[src/rtl/uart_tx_arbiter.sv]
// uart_tx_arbiter
//   Round-robin arbiter and sequencer that shares one UART transmitter FSM
//   between NUM_REQ byte producers. One byte is accepted per grant over a
//   valid/ready handshake, launched with a one-cycle tx_start pulse and held
//   on tx_data until the transmitter's busy flag has risen and fallen again.
//
// Ports:
//   clk          system clock, rising edge
//   rst_n        asynchronous active-low reset
//   req_valid    [NUM_REQ]          per-requester byte available
//   req_data     [NUM_REQ*DATA_W]   packed bytes, requester i at [i*DATA_W +: DATA_W]
//   req_ready    [NUM_REQ]          one-hot accept (combinational, IDLE only)
//   tx_busy      transmitter frame in progress
//   tx_start     one-cycle launch pulse
//   tx_data      [DATA_W]           byte to transmit (registered)
//   grant_id     [clog2(NUM_REQ)]   requester currently being served
//   active       high whenever the sequencer is not idle
//   timeout_err  one-cycle pulse when tx_busy never rose after a launch
module uart_tx_arbiter #(
  parameter int NUM_REQ = 4,
  parameter int DATA_W  = 8,
  parameter int TIMEOUT = 15,
  localparam int IDX_W  = (NUM_REQ > 1) ? $clog2(NUM_REQ) : 1,
  localparam int CNT_W  = $clog2(TIMEOUT + 1)
) (
  input  logic                      clk,
  input  logic                      rst_n,
  input  logic [NUM_REQ-1:0]        req_valid,
  input  logic [NUM_REQ*DATA_W-1:0] req_data,
  output logic [NUM_REQ-1:0]        req_ready,
  input  logic                      tx_busy,
  output logic                      tx_start,
  output logic [DATA_W-1:0]         tx_data,
  output logic [IDX_W-1:0]          grant_id,
  output logic                      active,
  output logic                      timeout_err
);

  typedef enum logic [1:0] {IDLE, LAUNCH, WAIT_BUSY, WAIT_DONE} state_t;

  localparam logic [CNT_W-1:0] CNT_LAST = CNT_W'(TIMEOUT - 1);
  localparam logic [CNT_W-1:0] CNT_MAX  = CNT_W'(TIMEOUT);
  localparam logic [IDX_W-1:0] PTR_INIT = IDX_W'(NUM_REQ - 1);

  state_t              state_q, state_d;
  logic [IDX_W-1:0]    rr_ptr_q, rr_ptr_d;
  logic [CNT_W-1:0]    cnt_q, cnt_d;
  logic [DATA_W-1:0]   tx_data_q, tx_data_d;
  logic [IDX_W-1:0]    grant_id_q, grant_id_d;
  logic                tx_start_q, tx_start_d;
  logic                active_q, active_d;
  logic                timeout_err_q, timeout_err_d;

  logic [DATA_W-1:0]   req_byte [NUM_REQ];
  logic [IDX_W-1:0]    sel_idx;
  logic                sel_found;
  logic                grant;

  for (genvar gi = 0; gi < NUM_REQ; gi++) begin : g_unpack
    assign req_byte[gi] = req_data[gi*DATA_W +: DATA_W];
  end

  // Search rr_ptr+1, rr_ptr+2, ... modulo NUM_REQ; the first valid wins.
  always_comb begin
    int unsigned      cand;
    logic [IDX_W-1:0] cand_idx;
    sel_found = 1'b0;
    sel_idx   = '0;
    cand      = 0;
    cand_idx  = '0;
    for (int k = 1; k <= NUM_REQ; k++) begin
      cand     = (int'(rr_ptr_q) + k) % NUM_REQ;
      cand_idx = IDX_W'(cand);
      if (!sel_found && req_valid[cand_idx]) begin
        sel_found = 1'b1;
        sel_idx   = cand_idx;
      end
    end
  end

  // A grant is only offered while idle and the transmitter is free.
  assign grant = sel_found && (state_q == IDLE) && !tx_busy;

  always_comb begin
    req_ready = '0;
    if (grant) req_ready[sel_idx] = 1'b1;
  end

  always_comb begin
    state_d       = state_q;
    rr_ptr_d      = rr_ptr_q;
    cnt_d         = cnt_q;
    tx_data_d     = tx_data_q;
    grant_id_d    = grant_id_q;
    tx_start_d    = 1'b0;
    timeout_err_d = 1'b0;
    case (state_q)
      IDLE: begin
        if (grant) begin
          tx_data_d  = req_byte[sel_idx];
          grant_id_d = sel_idx;
          rr_ptr_d   = sel_idx;
          tx_start_d = 1'b1;   // registered, so it is high during LAUNCH
          state_d    = LAUNCH;
        end
      end
      LAUNCH: begin
        cnt_d   = '0;
        state_d = WAIT_BUSY;
      end
      WAIT_BUSY: begin
        // busy rising takes priority over a simultaneous timeout
        if (tx_busy) begin
          state_d = WAIT_DONE;
        end else if (cnt_q >= CNT_LAST) begin
          cnt_d         = CNT_MAX;
          timeout_err_d = 1'b1;
          state_d       = IDLE;
        end else begin
          cnt_d = cnt_q + CNT_W'(1);
        end
      end
      WAIT_DONE: begin
        if (!tx_busy) state_d = IDLE;
      end
      default: state_d = IDLE;
    endcase
    active_d = (state_d != IDLE);
  end

  always_ff @(posedge clk or negedge rst_n) begin
    if (!rst_n) begin
      state_q       <= IDLE;
      rr_ptr_q      <= PTR_INIT;
      cnt_q         <= '0;
      tx_data_q     <= '0;
      grant_id_q    <= '0;
      tx_start_q    <= 1'b0;
      active_q      <= 1'b0;
      timeout_err_q <= 1'b0;
    end else begin
      state_q       <= state_d;
      rr_ptr_q      <= rr_ptr_d;
      cnt_q         <= cnt_d;
      tx_data_q     <= tx_data_d;
      grant_id_q    <= grant_id_d;
      tx_start_q    <= tx_start_d;
      active_q      <= active_d;
      timeout_err_q <= timeout_err_d;
    end
  end

  assign tx_start    = tx_start_q;
  assign tx_data     = tx_data_q;
  assign grant_id    = grant_id_q;
  assign active      = active_q;
  assign timeout_err = timeout_err_q;

endmodule

[config.mk]
export PLATFORM = ihp-sg13g2
export DESIGN_NAME = uart_tx_arbiter
export DESIGN_NICKNAME = d
export VERILOG_FILES = /design/src/rtl/uart_tx_arbiter.sv
export SDC_FILE = /design/constraint.sdc
export NUM_CORES = 1
export LEC_CHECK = 0
export ABC_AREA = 1
export BUFFER_PORTS_ARGS = -buffer_cell sg13g2_buf_2
export CAP_MARGIN = 20
export CORE_MARGIN = 20
export CORE_UTILIZATION = 45
export DETAILED_ROUTE_END_ITERATION = 8
export PLACE_DENSITY = 0.76
export SETUP_SLACK_MARGIN = 0.05
export SLEW_MARGIN = 20
export SYNTH_ARGS = -nofsm -noshare
export SYNTH_HDL_FRONTEND = slang
export SYNTH_SLANG_ARGS = --single-unit
[constraint.sdc]
create_clock -name clk -period 1.4 [get_ports clk]
set_clock_uncertainty 0.2 [all_clocks]
set_input_delay 0.21 -clock clk [delete_from_list [all_inputs] [get_ports clk]]
set_output_delay 0.21 -clock clk [all_outputs]
set_load 0.03 [all_outputs]
==> results of run 1 <==
-- kinds of logic after synthesis --
logic type | Yosys count
xor gates and xnor gates | 2
AOI/OAI and AO/OA | 16
DFF | 21
and+or+nand+nor | 138
buffers and inverters | 23
-- routing by layer --
layer / up-vias / wire, um / GRT usage
Metal1: 880 / - / -
Metal2: 689 / 3550 / 0.163
Metal3: 33 / 3000 / 0.108
Metal4: 0 / 125 / 0
Metal5: - / 0 / 0
-- how the worst max path moves through the flow --
| stage | start | to | slack, ps | cells past startpoint |
|---|---|---|---|---|
| global route | rr_ptr_q[0] | req_ready[2] | -490 | 12 |
| detailed placement | req_valid[3] | tx_data[1] | -200 | 15 |
| floorplan | rr_ptr_q[0] | req_ready[1] | -70 | 11 |
| finish | rr_ptr_q[0] | req_ready[2] | -390 | 12 |
| CTS | rr_ptr_q[0] | req_ready[2] | -320 | 10 |
| global placement | rr_ptr_q[0] | req_ready[3] | -170 | 12 |
-- per-stage QoR --
stage / setup slack (ps) / instances
after CTS: -324 / 297
after global routing: -492 / 309
after floorplan: -68.2 / 200
after detailed placement: -199 / 278
after global placement: -166 / 278
final: -394 / 309
-- registers in the layout (all words and copies together), names as in the netlist --
register and flops:
timeout_err 1, state_q 2, active 1, cnt_q 4
rr_ptr_q 2, tx_start 1, tx_data 8, grant_id 2
-- cells in the mapped netlist (2+ instances only) --
cell      instances
nand2_1          40
nand3_1          30
nor2_1           25
dfrbpq_1         21
inv_1            16
nor2b_1          16
a21oi_1          10
nand2_2           8
nand2b_1          7
nor3_1            6
buf_4             3
nor2_2            3
o21ai_1           3
a21o_1            2
buf_2             2
nand4_1           2
-- final cells by class --
| class | count | area (um^2) |
|---|---|---|
| clock buffer | 5 | 72.6 |
| clock inverter | 3 | 16.3 |
| fill | 283 | 1670 |
| inverter | 17 | 99.8 |
| multi-input combinational | 156 | 1450 |
| sequential | 21 | 1030 |
| timing repair buffer | 107 | 1040 |
-- repair_timing --
| item | CTS | global route |
|---|---|---|
| pin swaps | 6 | 14 |
| setup buffers | 11 | 12 |
| setup endpoints to repair | 17 | 19 |
| resized for setup | 11 | 25 |
| hold buffers | 0 | 0 |
-- power by group through the flow --
stage	combinational, mW	clock [mW]	sequential, mW
after floorplan	1.19	0	1.42
after global placement	1.89	0	1.30
after detailed placement	1.92	0	1.30
after CTS	2.08	0.279	1.29
after global routing	2.59	0.300	1.32
final	2.39	0.272	1.30
==> flow_summary.toml, run 1 <==
[status]
outcome = "finished with violations"
violations = "setup timing"

[placed_design]
hpwl_um = 4950
port_buffers = 55
finalWeightedCongestion = 0.611
placed_cell_area_um2 = 3280

[synth]
ys_warn_count = 1
yosysTopAreaCellShare = 0.402
synth_cell_type_count = 22
synth_compound_area_frac = 0.0617
synth.net_count = 239
synth_comb_area_leader = "simple AND/OR/NAND/NOR gates"
seq_area_frac_synth = 0.402
netlist_top_cells_area = "dfrbpq_1 40%, nand2_1 11%, nand3_1 11%"
synth-main-ff-cell = "dfrbpq_1"
yosys.area_share.simple = 0.454
ys_ff_latch = 21
synth_area_um2 = 2560
syn_inst = 200
synth_mux_area_frac = 0
synth-xor-area-share = 0.0114
synth_largest_area_cell = "dfrbpq_1"
syn_area_per_cell_um2 = 12.8

[floorplanning]
die_x_um = 115
nWellTaps = 0
io_pins = 56
coreArea_um2 = 5380
start_util = 0.475
dieArea_um2 = 13300
rows = 19
die_y_um = 115

[setup_path]
rr_worst_depth = 16
crit_path_start_kind = "flip-flop"
cp_slowest_cell = "dfrbpq_2"
crit_fanout = 7
cp.arrival_ps = 1380
rrSetupSlack_ps = -330
crit_type = "reg2out"
regToRegStartpoint = "rr_ptr_q[0]"
crit_top_cell = "nand2_2"
required_ps = 990
crit_chain = "buf_8 > xnor2_1 > nand2_2 > nand2_2 > nand2_2 > nand2_2 > nand2_2 > nand2_2 > buf_2 > nand2_2 > nor2_2 > buf_4"
path_buf_inv = 3
crit_path_end_kind = "primary output"
cp_top_family = "simple AND/OR/NAND/NOR gates"
critPathMaxStageDelay_ps = 230
timing.rr.end = "tx_data[7]"

[clock_network]
clkTransAtPathRegs_ps = 40
cts_buffer_depth = 2
cts.sinks = 21
htreeDepth = 2
cts_root_buf = "buf_4"
tritoncts = "done"
numCtsBuffers = 5
clk_latency_ps = 190

[routing]
drt-total-wl_um = 6670
first_pass_iters = 4
wl_per_cell_um = 21.6
antenna_left = 0
num_vias = 1602
viasPerCell = 5.18
drt_iter0_drc = 76
drc = 0

[power]
p_leak_nw = 129
pwr-share-seq = 0.327
switching_share = 0.400
internal-power_mw = 2.38
clockPowerShare = 0.069
netSwitchingPower_mw = 1.58
peakVddDrop_mv = 9.84
cellPowerDensity_nw_per_um2 = 1070
combPwrFrac = 0.604
power.total_mw = 3.96

[job]
drv_cap = 0

[sta]
rsz0062_at_grt = "true"
period_needed_ps = 1790
maxSlewHeadroom = 0.897
setup_ws_ps = -394
worst_slew_pin_slew_ps = 259
setup_viol = 17
slew_violations = 0
period_share = 1.28
hold_viol_final = 0
clock.fmax_mhz = 557
drv_fanout = 0
whs_ps = 36.1
tns_ps = -4550

[finish]
design_area_um2 = 3710
final_cell_mix = "61 x buf_2, 34 x buf_1, 30 x nand2_1, 30 x nand3_1, 20 x dfrbpq_1"
diodes = 0
layout-drive-gt1-share = 0.379
area.growth.synth_to_final_pct = 45.1
finalNetCount = 347
final_core_util = 0.690
final_common_cell = "buf_2"

[global_route]
grt_max_degree = 9
grt-ovfl-total = 0
grt.total_usage = 0.0660
grt_antenna_before_repair = 0
grt_first_pass_wirelength_um = 10000
grt_pass1_vias = 1621

[min_path]
min_path_type = "in2async"
Note: power is estimated with default switching activity, not from simulation.
==> run 2, diff against run 1 <==
--- a/config.mk
+++ b/config.mk
@@ -11,7 +11,7 @@
 export CORE_MARGIN = 20
 export CORE_UTILIZATION = 45
 export DETAILED_ROUTE_END_ITERATION = 8
-export PLACE_DENSITY = 0.76
+export PLACE_DENSITY = 0.78
 export SETUP_SLACK_MARGIN = 0.05
 export SLEW_MARGIN = 20
 export SYNTH_ARGS = -nofsm -noshare
==> run 2 against run 1 <==
  * Clock power fell by 3%
  * Final cell count is 0.65% lower
  * Count of clock-buffer cells in the layout unchanged
  * The run still ends with setup timing unresolved
  * Routed wire length grew 1.3%
  * Fmax down 1.3%
  * Global-route usage rose by 0.32 points
  * Critical path depth decreased by 4
  * Setup slack lost 24 ps
  * Hold slack better by 1.7 ps
==> flow_summary.toml, run 2 (synthesis results as in run 1) <==
[placed_design]
finalWeightedCongestion = 0.598
dp_slack_ps = -186
port_buffers = 55
dp.cells = 281
hpwl_um = 5010

[sta]
worst_slew_pin_slew_ps = 223
drv_fanout = 0
period_share = 1.30
maxSlewHeadroom = 0.911
period_needed_ps = 1820
clock.fmax_mhz = 550
setup_viol = 16
hold_viol_final = 0
setup_ws_ps = -418
slew_violations = 0
tns_ps = -4910
rsz0062_at_grt = "true"

[min_path]
holdPathStages = 3
min_to = "state_q[0]"
min_path_type = "in2reg"
min_from = "tx_busy"

[routing]
first_pass_iters = 4
drt_iter0_drc = 93
wl_per_cell_um = 22.0
antenna_left = 0
viasPerCell = 5.20
drt-total-wl_um = 6760
num_vias = 1596
drc = 0

[finish]
finalNetCount = 345
register_area_um2 = 1030
layout-drive-gt1-share = 0.397
diodes = 0
final.fill_count = 268
multiInputGateArea_um2 = 1470
instances_no_fill = 307
final_core_util = 0.700
area.growth.synth_to_final_pct = 47.3
largest_reg_flops = 8
final_common_cell = "buf_2"
final_cell_mix = "58 x buf_2, 32 x buf_1, 30 x nand3_1"

[floorplanning]
die_y_um = 115
io_pins = 56
rows = 19
start_util = 0.475
die_x_um = 115
nWellTaps = 0
coreArea_um2 = 5380
dieArea_um2 = 13300

[status]
outcome = "finished with violations"
violations = "setup timing"

[job]
drv_cap = 0

[global_route]
grt_pass1_vias = 1620
grt_max_degree = 9
grt_antenna_before_repair = 0
grt.total_usage = 0.0693
grt-ovfl-total = 0
grt_first_pass_wirelength_um = 10300

[setup_path]
crit_path_end_kind = "primary output"
critPathMaxStageDelay_ps = 260
crit_chain = "buf_8 > xnor2_1 > nor2_2 > o21ai_1 > nand3_1 > buf_8 > nor3_2 > buf_8"
rrSetupSlack_ps = -390
required_ps = 990
timing.rr.end = "tx_data[1]"
crit_path_start_kind = "flip-flop"
crit_type = "reg2out"
crit_fanout = 5
cp_slowest_cell = "dfrbpq_2"
regToRegStartpoint = "rr_ptr_q[0]"
rr_worst_depth = 12
cp.arrival_ps = 1410
crit_top_cell = "buf_8"

[clock_network]
tritoncts = "done"
ctsHoldBuffers = 0
cts.sinks = 21
cts_buffer_depth = 2
cts_root_buf = "buf_4"
numCtsBuffers = 5
clk_latency_ps = 190
htreeDepth = 2
clkTransAtPathRegs_ps = 40

[power]
peakVddDrop_mv = 17.5
cellPowerDensity_nw_per_um2 = 1080
p_leak_nw = 130
==> run 2: changes by cell type in the layout (fill, tap and decap cells not counted), moves of 2 or more <==
cell	previous run	this run
buf_8	7	11
buf_2	61	58
nand2_1	30	27
nand2_2	18	21
buf_1	34	32
==> run 2: cell type report <==
cell class / instances / share of cell area
inverter: 17 / 0.0265
clock buffer: 5 / 0.0193
clock inverter: 3 / 0.00434
timing repair buffer: 105 / 0.286
multi-input combinational: 156 / 0.391
sequential: 21 / 0.274
==> run 2: metal layers <==
layer / global-route usage / part of all wire / routed length, um / up-vias
Metal5: 0 / 0 / 0 / -
Metal4: 0 / 0.032 / 215 / 0
Metal2: 0.177 / 0.53 / 3550 / 688
Metal3: 0.108 / 0.44 / 2990 / 36
Metal1: - / - / - / 872
==> run 2: worst max path at each step <==
stage,from,endpoint,slack [ps],depth (start not counted)
2_1_floorplan,rr_ptr_q[0],req_ready[1],-70,11
3_3_place_gp,req_valid[1],req_ready[1],-160,12
5_1_grt,rr_ptr_q[0],req_ready[1],-510,11
6_report,rr_ptr_q[0],req_ready[1],-420,8
3_5_place_dp,rr_ptr_q[0],tx_data[1],-190,10
4_1_cts,rr_ptr_q[0],req_ready[1],-330,8
==> run 2: repair_timing <==
| action | 4_1_cts | 5_1_grt |
|---|---|---|
| pin swaps | 8 | 16 |
| cloned | 0 | 0 |
| endpoints found under the hold margin | 0 | 0 |
| gates resized for setup | 20 | 21 |
| setup endpoints to repair | 17 | 19 |
| setup buffers | 22 | 11 |
==> run 2: metrics by stage <==
stage	power [mW]	hold WS (ps)	area, um^2
floorplan	2.61	86.4	2610
global placement	3.26	80.6	3320
detailed placement	3.30	100	3320
CTS	3.81	35.0	3670
global route	4.33	53.9	3770
finish	4.05	37.8	3770
==> run 2: power breakdown <==
group / switching (mW) / internal, mW
clock network: 0.128 / 0.138
logic: 1.34 / 1.14
registers: 0.124 / 1.18
total: 1.60 / 2.45
==> run 2: critical path, delay by kind of cell, from the launching register on <==
family	cells	cell delay (ps)
simple gates	3	340
xor+xnor	1	140
compound gates	1	140
flops	1	260
buf+inv	3	340
==> run 3, diff against run 2 <==
--- a/config.mk
+++ b/config.mk
@@ -10,7 +10,9 @@
 export CAP_MARGIN = 20
 export CORE_MARGIN = 20
 export CORE_UTILIZATION = 45
+export CTS_BUF_LIST = sg13g2_buf_8
 export DETAILED_ROUTE_END_ITERATION = 8
+export GPL_TIMING_DRIVEN = 0
 export PLACE_DENSITY = 0.78
 export SETUP_SLACK_MARGIN = 0.05
 export SLEW_MARGIN = 20
==> run 3 against run 2 <==
  * The flow still finishes with violations (setup timing)
  * Sequential cell count unchanged
  * Critical path depth increased by 8
  * First-iteration DRC count increased by 26%
  * Register-to-register slack got worse by 80 ps
  * Fmax decreased by 4.6%
  * Sequential power about the same
  * Sequential share of layout area decreased by 1.9 points
  * Combinational power increased by 20%
  * Global-route usage about the same
  * Largest power group unchanged
==> flow_summary.toml, run 3 (synthesis results as in run 1) <==
[clock_network]
clkTransAtPathRegs_ps = 30
clk_latency_ps = 140
cts_buffer_depth = 2
cts.sinks = 21
numCtsBuffers = 5
cts_root_buf = "buf_8"
tritoncts = "done"
htreeDepth = 2

[routing]
wl_per_cell_um = 24.4
drt-total-wl_um = 7470
metal4WireLength_um = 322
antenna_left = 0
drc = 0
num_vias = 1697
drt_iter0_drc = 117
top_layer = "Metal4"
wl_metal2_um = 3860
viasPerCell = 5.55
metal3_length_um = 3290
first_pass_iters = 4

[min_path]
holdPathStages = 2
min_path_type = "reg2reg"

[finish]
finalNetCount = 344
area.growth.synth_to_final_pct = 58.3
largest_reg_flops = 8
instances_no_fill = 306
final_common_cell = "buf_2"
final.fill_count = 245
layout-drive-gt1-share = 0.435
diodes = 0
design_area_um2 = 4050
final_cell_mix = "57 x buf_2, 30 x nand3_1, 25 x nand2_1, 25 x buf_1, 23 x nand2_2"

[sta]
maxSlewHeadroom = 0.891
setup_viol = 19
setup_ws_ps = -506
period_share = 1.36
slew_violations = 0
worst_slew_pin_slew_ps = 274
clock.fmax_mhz = 525
tns_ps = -6670
hold_viol_final = 0
drv_fanout = 0
period_needed_ps = 1910
rsz0062_at_grt = "true"

[setup_path]
rr_worst_depth = 20
crit_type = "reg2out"
crit_path_end_kind = "primary output"
crit_fanout = 8
crit_path_start_kind = "flip-flop"
cp.arrival_ps = 1500
required_ps = 990

[global_route]
grt_max_degree = 9
grt-ovfl-total = 0
grt_first_pass_wirelength_um = 10400
grt_pass1_vias = 1637
grt.total_usage = 0.0696
grt_antenna_before_repair = 0

[floorplanning]
start_util = 0.475
dieArea_um2 = 13300
io_pins = 56
nWellTaps = 0
die_y_um = 115
die_x_um = 115
rows = 19
coreArea_um2 = 5380

[power]
cellPowerDensity_nw_per_um2 = 1160
peakVddDrop_mv = 13.1
p_leak_nw = 123

[placed_design]
finalWeightedCongestion = 0.608
placed_cell_area_um2 = 3180
port_buffers = 55
dp.cells = 265
hpwl_um = 4790

[job]
drv_cap = 0

[status]
violations = "setup timing"
outcome = "finished with violations"
==> run 3: final cells by class <==
type                    instances  area [um^2]  area share
multi-input cells             156         1480       0.366
repair buffers                 98         1160       0.287
flip-flops and latches         21         1030       0.255
plain buffers                   6          140      0.0345
clock buffers                   5          118      0.0291
inverters                      17         99.8      0.0247
clock inverters                 3         16.3     0.00404
==> run 3: worst paths after layout <==
kind                                     end        start  slack [ps]
worst max-delay path            req_ready[3]  rr_ptr_q[0]        -510
worst max register to register    tx_data[3]  rr_ptr_q[0]        -470
min in group asynchronous         tx_data[3]        rst_n         280
worst min-delay path             grant_id[0]  grant_id[0]          80
worst min register to register   grant_id[0]  grant_id[0]          80
max in group asynchronous           cnt_q[2]        rst_n         460
==> run 3: timing repair <==
item | in CTS | in global routing
pin swaps | 16 | 21
hold buffers | 0 | 0
resized for setup | 54 | 25
setup endpoints to repair | 19 | 19
setup buffers | 34 | 16
==> run 3: where the power goes <==
group / switching (mW) / internal, mW
logic: 1.48 / 1.50
registers: 0.118 / 1.18
clock network: 0.155 / 0.269
total: 1.75 / 2.95
==> run 3: critical path, stage by stage, from the launching register on <==
cell      delay, ps
dfrbpq_2        200
buf_8            80
buf_16           70
nand2_2          40
nand2_2          50
nor2_2           60
buf_2            90
inv_2            30
nor2_2           30
nor3_2           80
nand2_2          90
buf_8            90
buf_16           70
buf_16           70
buf_16           70
nor3_2          110
buf_8           110
==> run 3: through the flow <==
stage                     setup slack (ps)  hold slack, ps   util  power, mW
after floorplan                      -68.2            86.4      -       2.61
after global placement                -220            82.7  0.578       3.05
after detailed placement              -736            81.4  0.591       3.14
after CTS                             -408            79.3  0.727       4.38
after global routing                  -604             104  0.752       4.95
final                                 -506            84.4  0.752       4.70
==> run 3: metal layers <==
metal | vias to the layer above | track usage
Metal1 | 872 | -
Metal2 | 775 | 0.170
Metal3 | 50 | 0.115
Metal4 | 0 | 0
Metal5 | - | 0
